==> src/rtl/core_pkg.sv <==
// Shared core types: fetch FSM encoding, trap cause codes, NOP and the fetch slot record.
package core_pkg;

  localparam logic [31:0] NOP_INST_C = 32'h0000_0013;

  localparam logic [3:0] CAUSE_IMISALIGN = 4'd0;
  localparam logic [3:0] CAUSE_IACCESS   = 4'd1;

  typedef enum logic [1:0] {
    ST_REQ  = 2'd0,
    ST_WAIT = 2'd1,
    ST_DROP = 2'd2,
    ST_HALT = 2'd3
  } fetch_state_e;

  typedef struct packed {
    logic [31:0] inst;
    logic [31:0] pc;
    logic        fault;
    logic [3:0]  cause;
  } slot_t;

endpackage

==> src/rtl/fetch_slot.sv <==
// Single-entry instruction register between fetch and decode, valid/ready handshake.
module fetch_slot
  import core_pkg::*;
#(
  parameter logic [31:0] NOP_INST = NOP_INST_C
) (
  input  logic        clk,
  input  logic        rst_n,
  input  logic        flush_i,
  input  logic        load_i,
  input  slot_t       wdata_i,
  input  logic        ready_i,
  output logic        valid_o,
  output logic [31:0] inst_o,
  output logic [31:0] pc_o,
  output logic        fault_o,
  output logic [3:0]  cause_o
);

  slot_t slot_q, slot_d;
  logic  valid_q, valid_d;

  // Flush beats load: a redirect in the same cycle as a response discards it.
  always_comb begin
    valid_d = valid_q;
    slot_d  = slot_q;
    if (flush_i || (!load_i && valid_q && ready_i)) begin
      valid_d      = 1'b0;
      slot_d.inst  = NOP_INST;
      slot_d.fault = 1'b0;
      slot_d.cause = '0;
    end else if (load_i) begin
      valid_d = 1'b1;
      slot_d  = wdata_i;
    end
  end

  always_ff @(posedge clk or negedge rst_n) begin
    if (!rst_n) begin
      valid_q <= 1'b0;
      slot_q  <= '{inst: NOP_INST, pc: '0, fault: 1'b0, cause: '0};
    end else begin
      valid_q <= valid_d;
      slot_q  <= slot_d;
    end
  end

  assign valid_o = valid_q;
  assign inst_o  = slot_q.inst;
  assign pc_o    = slot_q.pc;
  assign fault_o = slot_q.fault;
  assign cause_o = slot_q.cause;

endmodule

==> src/rtl/inst_fetch_unit.sv <==
// Instruction fetch: PC, one-outstanding imem request FSM, redirect flush and fetch faults.
module inst_fetch_unit
  import core_pkg::*;
#(
  parameter logic [31:0] RESET_PC = 32'h0000_0000,
  parameter logic [31:0] NOP_INST = NOP_INST_C
) (
  input  logic        clk,
  input  logic        rst_n,
  output logic        imem_req,
  output logic [31:0] imem_addr,
  input  logic        imem_gnt,
  input  logic        imem_rvalid,
  input  logic [31:0] imem_rdata,
  input  logic        imem_err,
  input  logic        redirect_valid,
  input  logic [31:0] redirect_pc,
  output logic        inst_valid,
  input  logic        inst_ready,
  output logic [31:0] inst_out,
  output logic [31:0] inst_pc,
  output logic        inst_fault,
  output logic [3:0]  fault_cause
);

  fetch_state_e state_q, state_d;
  logic [31:0]  pc_q, pc_d;
  logic         slot_free, misaligned, granted, outstanding, slot_load;
  slot_t        slot_wdata;

  assign slot_free   = !inst_valid || inst_ready;
  assign misaligned  = (pc_q[1:0] != 2'b00);
  // State resets to REQ, so the request must also be gated by reset itself.
  assign imem_req    = rst_n && (state_q == ST_REQ) && slot_free && !misaligned;
  assign imem_addr   = pc_q;
  assign granted     = imem_req && imem_gnt;
  assign outstanding = granted ||
                       (((state_q == ST_WAIT) || (state_q == ST_DROP)) && !imem_rvalid);

  always_comb begin
    state_d    = state_q;
    pc_d       = pc_q;
    slot_load  = 1'b0;
    slot_wdata = '{inst: NOP_INST, pc: pc_q, fault: 1'b0, cause: CAUSE_IMISALIGN};
    case (state_q)
      ST_REQ: begin
        // A misaligned redirect target parks here one cycle, then reports the fault.
        if (misaligned) begin
          if (slot_free) begin
            slot_load        = 1'b1;
            slot_wdata.fault = 1'b1;
            slot_wdata.cause = CAUSE_IMISALIGN;
            state_d          = ST_HALT;
          end
        end else if (granted) begin
          state_d = ST_WAIT;
        end
      end
      ST_WAIT: begin
        if (imem_rvalid) begin
          slot_load = 1'b1;
          if (imem_err) begin
            slot_wdata.fault = 1'b1;
            slot_wdata.cause = CAUSE_IACCESS;
            state_d          = ST_HALT;
          end else begin
            slot_wdata.inst = imem_rdata;
            pc_d            = pc_q + 32'd4;
            state_d         = ST_REQ;
          end
        end
      end
      ST_DROP: begin
        if (imem_rvalid) state_d = ST_REQ;
      end
      ST_HALT: ;
    endcase

    if (redirect_valid) begin
      pc_d      = redirect_pc;
      slot_load = 1'b0;
      state_d   = outstanding ? ST_DROP : ST_REQ;
    end
  end

  always_ff @(posedge clk or negedge rst_n) begin
    if (!rst_n) begin
      state_q <= ST_REQ;
      pc_q    <= RESET_PC;
    end else begin
      state_q <= state_d;
      pc_q    <= pc_d;
    end
  end

  fetch_slot #(.NOP_INST(NOP_INST)) u_slot (
    .clk     (clk),
    .rst_n   (rst_n),
    .flush_i (redirect_valid),
    .load_i  (slot_load),
    .wdata_i (slot_wdata),
    .ready_i (inst_ready),
    .valid_o (inst_valid),
    .inst_o  (inst_out),
    .pc_o    (inst_pc),
    .fault_o (inst_fault),
    .cause_o (fault_cause)
  );

endmodule

==> config.mk <==
export PLATFORM = asap7
export DESIGN_NAME = inst_fetch_unit
export DESIGN_NICKNAME = d
export VERILOG_FILES = /design/src/rtl/core_pkg.sv /design/src/rtl/fetch_slot.sv /design/src/rtl/inst_fetch_unit.sv
export SDC_FILE = /design/constraint.sdc
export NUM_CORES = 1
export LEC_CHECK = 0
export ABC_AREA = 1
export BUFFER_PORTS_ARGS = -buffer_cell BUFx2_ASAP7_75t_R
export CORE_ASPECT_RATIO = 0.5
export CORE_MARGIN = 2
export CORE_UTILIZATION = 55
export CORNER = TC
export CTS_CLUSTER_DIAMETER = 10
export DETAILED_ROUTE_END_ITERATION = 8
export HOLD_SLACK_MARGIN = 12.0
export PLACE_DENSITY_LB_ADDON = 0.2
export SLEW_MARGIN = 20
export SYNTH_ARGS = -nofsm -noshare
export SYNTH_HDL_FRONTEND = slang
export SYNTH_HIERARCHICAL = 1
export SYNTH_MINIMUM_KEEP_SIZE = 0
export SYNTH_SLANG_ARGS = --single-unit
==> constraint.sdc <==
# times in ps, capacitances in fF
create_clock -name clk -period 467 [get_ports clk]
set_input_delay 93.4 -clock clk [delete_from_list [all_inputs] [get_ports clk]]
set_output_delay 93.4 -clock clk [all_outputs]
set_load 0.5 [all_outputs]
==> results of run 1 <==
flip-flops by register name, summed over array words and instances, names as in the netlist:
register        count
state_q             2
u_slot/inst_o      32
u_slot/fault_o      1
u_slot/cause_o      4
imem_addr          32
u_slot/valid_o      1
u_slot/pc_o        32
final cells by class:
cell class	count	area, um^2	share of cell area
flip-flops and latches	104	39.4	0.362
well taps	66	1.92	0.0177
clock inverters	5	1.01	0.00923
tie cells	107	4.68	0.0429
inverters	122	5.44	0.0499
clock buffers	11	1.27	0.0116
multi-input cells	410	41.9	0.384
repair buffers	180	13.4	0.123
cells in the mapped netlist:
| cell type | number | area, um^2 |
|---|---|---|
| BUFx2 | 46 | 3.35 |
| OA21x2 | 5 | 0.510 |
| DFFASRHQNx1 | 104 | 39.4 |
| AOI22x1 | 27 | 3.94 |
| NOR2x1 | 78 | 6.82 |
| NAND2x1 | 82 | 7.17 |
| NOR2x2 | 4 | 0.583 |
| AO21x1 | 47 | 4.11 |
| NAND3x1 | 2 | 0.321 |
| AND2x4 | 1 | 0.146 |
| INVx2 | 5 | 0.292 |
| NAND3x2 | 1 | 0.292 |
| AND2x2 | 18 | 1.57 |
| BUFx6f | 3 | 0.437 |
| XOR2x2 | 14 | 2.25 |
| AND3x1 | 33 | 2.89 |
| OR2x2 | 5 | 0.437 |
| AOI211x1 | 1 | 0.175 |
| BUFx3 | 7 | 0.612 |
| NOR3x1 | 1 | 0.160 |
| TIEHIx1 | 2 | 0.0875 |
| BUFx4f | 1 | 0.117 |
| INVx1 | 116 | 5.07 |
| AOI21x1 | 9 | 1.05 |
| OR3x1 | 5 | 0.437 |
| INVx3 | 1 | 0.0729 |
| OAI21x1 | 76 | 8.86 |
| NAND2x2 | 1 | 0.146 |
| TIELOx1 | 1 | 0.0437 |
| BUFx12f | 4 | 1.05 |
kinds of logic (layout without fill, tap and decap cells):
logic type | Yosys count | count (layout) | synth area share
DFF | 104 | 104 | 0.426
and+or+nand+nor | 231 | 231 | 0.227
other | 3 | 107 | 0.00142
buffers and inverters | 183 | 318 | 0.119
xor gates and xnor gates | 14 | 14 | 0.0243
AOI/OAI and AO/OA | 165 | 165 | 0.202
where the power goes:
part	internal, mW	switching (mW)	total (mW)
clock network	0.0574	0.0978	0.155
registers	0.281	0.0527	0.334
logic	0.158	0.178	0.336
total	0.496	0.329	0.825
layer usage:
metal | vias up | part of all wire | global-route usage
M7 | - | 0 | 0
M6 | 0 | 0 | 0
M5 | 0 | 0.070 | 0.0358
M4 | 137 | 0.10 | 0.0304
M3 | 470 | 0.45 | 0.160
M2 | 3577 | 0.38 | 0.190
M1 | 2512 | - | -
worst paths after layout:
kind	endpoint	depth (start not counted)	slack [ps]	startpoint
max reg2reg	u_slot/pc_o[19]	9	79	state_q[0]
max in group asynchronous	imem_addr[19]	2	345	rst_n
min	u_slot/valid_o	2	36	rst_n
max	u_slot/pc_o[19]	9	79	state_q[0]
min reg2reg	u_slot/inst_o[23]	1	55	u_slot/inst_o[23]
min in group clk	imem_addr[2]	3	38	redirect_pc[2]
layout by cell type, fill, tap and decap left out, types with 3 or more instances in the layout:
cell type / n
BUFx3: 5
OR3x1: 5
NOR2x2: 4
OAI21x1: 76
AOI21x1: 9
TIEHIx1: 104
AND2x2: 18
NAND2x1: 82
NOR2x1: 78
AND3x1: 33
AO21x1: 47
INVx2: 5
OR2x2: 5
INVx1: 116
TIELOx1: 3
AOI22x1: 27
OA21x2: 5
DFFASRHQNx1: 104
BUFx2: 172
XOR2x2: 14
BUFx4: 9
BUFx6f: 3
critical path: stages (launching register included):
cell	delay, ps
DFFASRHQNx1	86
AND2x2	33
NAND2x1	22
NOR2x1	17
OA21x2	32
INVx3	20
NOR2x2	46
BUFx6f	55
NOR2x1	18
AO21x1	19
==> metrics.txt, run 1 <==
Max IR drop VDD 1.97 mV; Critical Path RT 519 ps; sequential area share after synthesis 0.426; CTS Buf Count 9; critical path type register to register; antenna-violating nets left 0; Mapped Area 92.4 um^2; worst hold slack 35.6 ps; GRT overflow 0; Synth cell types 30; M4 Wirelength 206 um; Final Power 0.825 mW; Fill cells 927; die area 294 um^2; Hold Path Class primary input to async pin; postcts setup bufs 0; Max Freq 2580 MHz; RSZ-0062 raised after global routing false; skew final 6.87 ps; Synthesis Warnings 33; nets 1005; CTS tree built; Placed Cells incl. Taps 989; setup_tns 0 ps; CORE AREA 163 um^2; share of cells above drive strength 1 0.267; crit share post-route 0.831; M3 wire length 927 um; HPWL Detailed 1.59 mm; Tot GR Track Use 0.0847; routability cong. 0.584; PwrDens 7570 mW/mm^2; number of global-route vias before repair 6179; wire length per cell 2.04 um; Vias/cell 6.66; Leak 73.5 nW; relative slew slack 0.234; buffer levels on the longest clock path 2; Site Rows 33; Worst-Margin Slew 245 ps; Hold Fails Final Rpt 0; Routed M2 length 772 um; Die Ht 13.2 um; final WL 2.05 mm; Critical Path Start Type register; Initial Utilization 0.568; post-layout util 0.670; I/O Pins 174; worst skew pair latency 70 ps; CP arrival 440 ps; largest net degree at the start of global routing 105; Max-Cap Viols 0; outcome complete, no violations; Post-CTS Resized 0; via count 6696; First DRT Iteration DRCs 164; Residual DRC 0; port bufs 173; chip width 22.3 um; Critical Path Fanout Max 34; # hold bufs at CTS 0; placed inst area 107 um^2; Diodes inserted 0; H-Tree Depth 3; Layout area overhead 17.9%; Final min period 388 ps; Crit. End Element register; #FFs+latches synth 104; final worst setup slack 78.7 ps; Mapped Cells 700; first-pass GRT wire length 3.29 mm; Mean Syn Cell Area 0.132 um^2; non-filler cells, final 1005; pre-CTS setup slack 64.0 ps; TritonRoute pass-1 iters 4; # setup viols final 0; Final Cell Area 109 um^2; final max-slew violation count 0; clock-pin slew on the worst setup and hold paths 35 ps; clock sink count 104; root buffer cell BUFx4
Note: power is estimated with default switching activity, not from simulation.
==> run 2: changes to the inputs <==
==> constraint.sdc (replaced) <==
# times in ps, capacitances in fF
create_clock -name clk -period 375 [get_ports clk]
set_input_delay 75 -clock clk [delete_from_list [all_inputs] [get_ports clk]]
set_output_delay 75 -clock clk [all_outputs]
set_load 0.5 [all_outputs]
==> run 2 against run 1 <==
Count of clock-buffer cells in the layout unchanged. Via count down 0.37%. Worst setup slack worse by 46 ps. Register-to-register slack worse by 46 ps. Fmax up 13%. Clock power up 26%. Routed wire length up 1.5%. Global-route usage about the same. First-iteration DRC count down 21%.
==> metrics.txt, run 2 (synthesis gave the netlist of run 1 again) <==
outcome complete, no violations (unchanged); final max-slew violation count 0 (unchanged); PwrDens 9430 mW/mm^2 (was 7570 mW/mm^2); RSZ-0062 raised after global routing false (unchanged); pre-CTS setup slack 29.9 ps (was 64.0 ps); Critical Path Start Type register (unchanged); Critical Path Fanout Max 57 (was 34); Final min period 342 ps (was 388 ps); Fill cells 947 (was 927); critical path type register to register (unchanged); number of cells on the worst reg-to-reg path 9 (unchanged); HPWL Detailed 1.63 mm (was 1.59 mm); Residual DRC 0 (unchanged); critical path cell sequence AND2x2 -> NAND2x1 -> NOR2x1 -> OA21x2 -> INVx3 -> NOR2x2 -> BUFx10 -> NOR2x1 -> AO21x1 (was AND2x2 -> NAND2x1 -> NOR2x1 -> OA21x2 -> INVx3 -> NOR2x2 -> BUFx6f -> NOR2x1 -> AO21x1); Tot GR Track Use 0.0847 (about the same); commonest non-fill, non-tap cell in the layout BUFx2 (unchanged); CP arrival 393 ps (was 440 ps); Post-CTS Resized 0 (unchanged); hold_sp redirect_pc[16]; postcts setup bufs 0 (unchanged); crit share post-route 0.913 (was 0.831); hold path depth 3; Layout area overhead 18.7% (was 17.9%); Site Rows 33 (unchanged); GRT overflow 0 (unchanged); Crit. End Element register (unchanged); CTS Buf Count 9 (unchanged); Diodes inserted 0 (unchanged); Leak 74.4 nW (was 73.5 nW); # setup viols final 0 (unchanged); Initial Utilization 0.568 (unchanged); Final Cell Area 110 um^2 (was 109 um^2); FF-to-FF Start state_q[0] (unchanged); Max-Cap Viols 0 (unchanged); TritonRoute pass-1 iters 4 (unchanged); wire length per cell 2.06 um (was 2.04 um); Max IR drop VDD 2.86 mV (was 1.97 mV); number of global-route vias before repair 6151 (was 6179); setup_tns 0 ps (unchanged); Hold Path End imem_addr[16]; Hold Fails Final Rpt 0 (unchanged); skew final 5.85 ps (was 6.87 ps); First DRT Iteration DRCs 130 (was 164); Hold Path Class primary input to register (was primary input to async pin); CTS tree built (unchanged); clock-pin slew on the worst setup and hold paths 34 ps (was 35 ps); max incr delay on CP 83 ps (was 86 ps); # hold bufs at CTS 0 (unchanged); root buffer cell BUFx4 (unchanged); worst skew pair latency 69 ps (was 70 ps); minimum setup slack among reg-to-reg paths 33 ps (was 79 ps); share of cells above drive strength 1 0.270 (was 0.267); Worst-Margin Slew 218 ps (was 245 ps); RR Endpoint u_slot/pc_o[22] (was u_slot/pc_o[19]); commonest non-fill, non-tap cells in the layout 172 x BUFx2, 116 x INVx1, 104 x DFFASRHQNx1, 104 x TIEHIx1, 82 x NAND2x1 (unchanged); final WL 2.08 mm (was 2.05 mm); Die Ht 13.2 um (unchanged); nets 1009 (was 1005); chip width 22.3 um (unchanged); I/O Pins 174 (unchanged); Vias/cell 6.61 (was 6.66); largest net degree at the start of global routing 105 (unchanged); final worst setup slack 32.8 ps (was 78.7 ps); routability cong. 0.578 (was 0.584); first-pass GRT wire length 3.28 mm (was 3.29 mm); antenna-violating nets left 0 (unchanged); most used cell along the critical path NOR2x1 (unchanged); CORE AREA 163 um^2 (unchanged); port bufs 173 (unchanged); die area 294 um^2 (unchanged); slowest stage cell, crit path DFFASRHQNx1 (unchanged); via count 6671 (was 6696); H-Tree Depth 3 (unchanged); placed inst area 107 um^2 (about the same); Max Freq 2920 MHz (was 2580 MHz); relative slew slack 0.319 (was 0.234); clock sink count 104 (unchanged); buffer levels on the longest clock path 2 (unchanged); Critical Path RT 426 ps (was 519 ps)
==> run 2: cell types whose count changed in the layout (fill, tap and decap cells not counted), sizes merged <==
cell / before / now
BUF: 191 / 195
CKINVDC: 2 / 3
INV: 125 / 124
==> run 2: worst max-delay path by stage <==
stage	cells past startpoint	slack [ps]	to	start
final	9	33	u_slot/pc_o[22]	state_q[0]
after global routing	9	18	u_slot/pc_o[25]	state_q[0]
after CTS	5	39	imem_req	state_q[0]
after detailed placement	11	30	u_slot/pc_o[22]	inst_ready
after global placement	11	38	u_slot/pc_o[19]	inst_ready
after floorplan	11	38	u_slot/inst_o[11]	state_q[0]
==> run 2: layer usage <==
metal / GRT usage / vias up / wire length [um]
M5: 0.0339 / 2 / 139
M7: 0 / - / 0
M4: 0.0330 / 135 / 214
M3: 0.159 / 441 / 947
M1: - / 2520 / -
M2: 0.191 / 3573 / 779
M6: 0 / 0 / 0
==> run 2: where the power goes <==
part	internal, mW	switching (mW)	leakage (nW)	total, mW
sequential	0.350	0.0653	16.7	0.415
combinational	0.201	0.223	55.4	0.424
clock	0.0748	0.121	2.32	0.195
total	0.626	0.409	74.4	1.03
==> run 2: area by class of cell <==
cell class / instances / area (um^2) / area share
inverter: 122 / 5.44 / 0.0496
sequential: 104 / 39.4 / 0.359
tap: 66 / 1.92 / 0.0175
clock buffer: 11 / 1.33 / 0.0121
timing repair buffer: 184 / 13.9 / 0.127
clock inverter: 5 / 1.14 / 0.0104
tie: 107 / 4.68 / 0.0426
multi-input combinational: 410 / 41.9 / 0.382
==> run 2: metrics by stage <==
stage | hold slack, ps | power, mW | instances | utilization
after detailed placement | 56.8 | 0.852 | 993 | 0.660
after CTS | 19.4 | 1.04 | 1009 | 0.675
after global placement | 56.5 | 0.846 | 993 | 0.660
final | 19.4 | 1.03 | 1009 | 0.675
after floorplan | 48.3 | 0.742 | 804 | -
after global routing | 16.9 | 1.08 | 1009 | 0.675
==> run 2: worst max-delay path: cells and delay by family (launching register included) <==
kind / cells / cell delay (ps)
AND/OR/NAND/NOR: 5 / 108
AO/OA/AOI/OAI: 2 / 51
buffers and inverters: 2 / 60
flip-flops: 1 / 83
==> run 3: changes to the inputs <==
--- a/config.mk
+++ b/config.mk
@@ -9,7 +9,7 @@
 export BUFFER_PORTS_ARGS = -buffer_cell BUFx2_ASAP7_75t_R
 export CORE_ASPECT_RATIO = 0.5
 export CORE_MARGIN = 2
-export CORE_UTILIZATION = 55
+export CORE_UTILIZATION = 35
 export CORNER = TC
 export CTS_CLUSTER_DIAMETER = 10
 export DETAILED_ROUTE_END_ITERATION = 8
==> run 3 against run 2 <==
First-iteration DRC count down 17%. Worst setup slack worse by 6.2 ps. Fmax down 1.8%. Critical path type unchanged.
==> metrics.txt, run 3 (synthesis gave the netlist of run 1 again) <==
postcts setup bufs 0 (unchanged); CTS tree built (unchanged); outcome complete, no violations (unchanged); placed inst area 108 um^2 (was 107 um^2); crit share post-route 0.929 (was 0.913); relative slew slack 0.378 (was 0.319); Post-CTS Resized 0 (unchanged); number of global-route vias before repair 6340 (was 6151); multi-input logic area 41.9 um^2 (unchanged); commonest non-fill, non-tap cells in the layout 176 x BUFx2, 116 x INVx1, 104 x DFFASRHQNx1, 104 x TIEHIx1, 82 x NAND2x1 (was 172 x BUFx2, 116 x INVx1, 104 x DFFASRHQNx1, 104 x TIEHIx1, 82 x NAND2x1); final max-slew violation count 0 (unchanged); M4 Use GR 0.0278 (was 0.0330); via count 6647 (was 6671); max incr delay on CP 80 ps (was 83 ps); Hold Fails Final Rpt 0 (unchanged); Final min period 348 ps (was 342 ps); routability cong. 0.554 (was 0.578); die area 418 um^2 (was 294 um^2); Critical Path Fanout Max 63 (was 57); M2 global-route usage 0.136 (was 0.191); Tot GR Track Use 0.0662 (was 0.0847); clock-pin slew on the worst setup and hold paths 20 ps (was 34 ps); critical path cell sequence AND2x2 -> NAND2x1 -> NOR2x1 -> OA21x2 -> INVx3 -> NOR2x2 -> BUFx10 -> NOR2x1 -> AO21x1 (unchanged); first-pass GRT wire length 3.53 mm (was 3.28 mm); slowest stage cell, crit path DFFASRHQNx1 (unchanged); antenna-violating nets left 0 (unchanged); # hold bufs at CTS 1 (was 0); I/O Pins 174 (unchanged); Max IR drop VDD 4.04 mV (was 2.86 mV); wire length per cell 2.21 um (was 2.06 um); Die Ht 15.5 um (was 13.2 um); Layout area overhead 18.9% (was 18.7%); post-layout util 0.434 (was 0.675); worst skew pair latency 57 ps (was 69 ps); Vias/cell 6.49 (was 6.61); First DRT Iteration DRCs 108 (was 130); HPWL Detailed 1.71 mm (was 1.63 mm); Hold Path Class primary input to async pin (was primary input to register); nets 1008 (was 1009); TritonRoute pass-1 iters 3 (was 4); number of cells on the worst reg-to-reg path 9 (unchanged); buffer levels on the longest clock path 2 (unchanged); Initial Utilization 0.365 (was 0.568); port bufs 173 (unchanged); PwrDens 9690 mW/mm^2 (was 9430 mW/mm^2); root buffer cell BUFx8 (was BUFx4); H-Tree Depth 3 (unchanged); Final Power 1.06 mW (was 1.03 mW); CP bufs+invs 2 (unchanged); GRT overflow 0 (unchanged); Residual DRC 0 (unchanged); GRT Max-Usage Layer M2 (unchanged); non-filler cells, final 1024 (was 1009); chip width 27.0 um (was 22.3 um); Critical Path RT 415 ps (was 426 ps); Largest delay share family, worst path simple AND/OR/NAND/NOR gates (unchanged); Placed Cells incl. Taps 1007 (was 993); CP arrival 389 ps (was 393 ps); Diodes inserted 0 (unchanged); commonest non-fill, non-tap cell in the layout BUFx2 (unchanged); CORE AREA 253 um^2 (was 163 um^2); # setup viols final 0 (unchanged); Worst-Margin Slew 199 ps (was 218 ps); clock sink count 104 (unchanged); Stages on worst setup path 9 (unchanged); RR Endpoint u_slot/pc_o[20] (was u_slot/pc_o[22]); largest net degree at the start of global routing 104 (was 105); minimum setup slack among reg-to-reg paths 27 ps (was 33 ps); Max-Cap Viols 0 (unchanged); Site Rows 41 (was 33); critical path type register to register (unchanged); Max Freq 2870 MHz (was 2920 MHz); FF-to-FF Start state_q[0] (unchanged); register area 39.4 um^2 (unchanged); Final Cell Area 110 um^2 (about the same); Crit. End Element register (unchanged); CTS Buf Count 9 (unchanged); setup_tns 0 ps (unchanged); Leak 74.8 nW (was 74.4 nW); share of cells above drive strength 1 0.270 (about the same); most used cell along the critical path NOR2x1 (unchanged); Fill cells 1373 (was 947); skew final 3.61 ps (was 5.85 ps); final WL 2.26 mm (was 2.08 mm); routing usage on M3 0.130 (was 0.159); Critical Path Start Type register (unchanged); RSZ-0062 raised after global routing false (unchanged)
==> run 3: routing by layer <==
layer | wire length [um] | share of wire | vias up
M4 | 160 | 0.071 | 163
M1 | - | - | 2518
M3 | 1090 | 0.48 | 308
M5 | 181 | 0.080 | 0
M2 | 836 | 0.37 | 3658
M7 | 0 | 0 | -
M6 | 0 | 0 | 0
==> run 3: where the power goes <==
group	total, mW	internal [mW]	switching, mW
registers	0.416	0.352	0.0643
logic	0.424	0.199	0.225
clock network	0.225	0.112	0.113
==> run 3: cell type report <==
type | instances | share of cell area
timing repair buffer | 183 | 0.125
inverter | 122 | 0.0495
clock buffer | 14 | 0.0198
clock inverter | 2 | 0.00133
tie | 107 | 0.0426
tap | 82 | 0.0218
sequential | 104 | 0.359
multi-input combinational | 410 | 0.381
==> run 3: worst max path at each step <==
stage	from	to	slack, ps
2_1_floorplan	state_q[0]	u_slot/inst_o[11]	38
3_3_place_gp	inst_ready	u_slot/inst_o[4]	33
3_5_place_dp	inst_ready	u_slot/inst_o[4]	28
4_1_cts	state_q[0]	u_slot/pc_o[20]	39
5_1_grt	state_q[0]	u_slot/pc_o[18]	16
6_report	state_q[0]	u_slot/pc_o[20]	27
==> run 3: stage by stage <==
stage | hold slack [ps] | setup slack [ps]
final | 20.5 | 26.6
after global placement | 56.4 | 32.8
after CTS | 18.3 | 38.8
after floorplan | 48.3 | 38.4
after detailed placement | 56.6 | 27.7
after global routing | 16.3 | 16.2
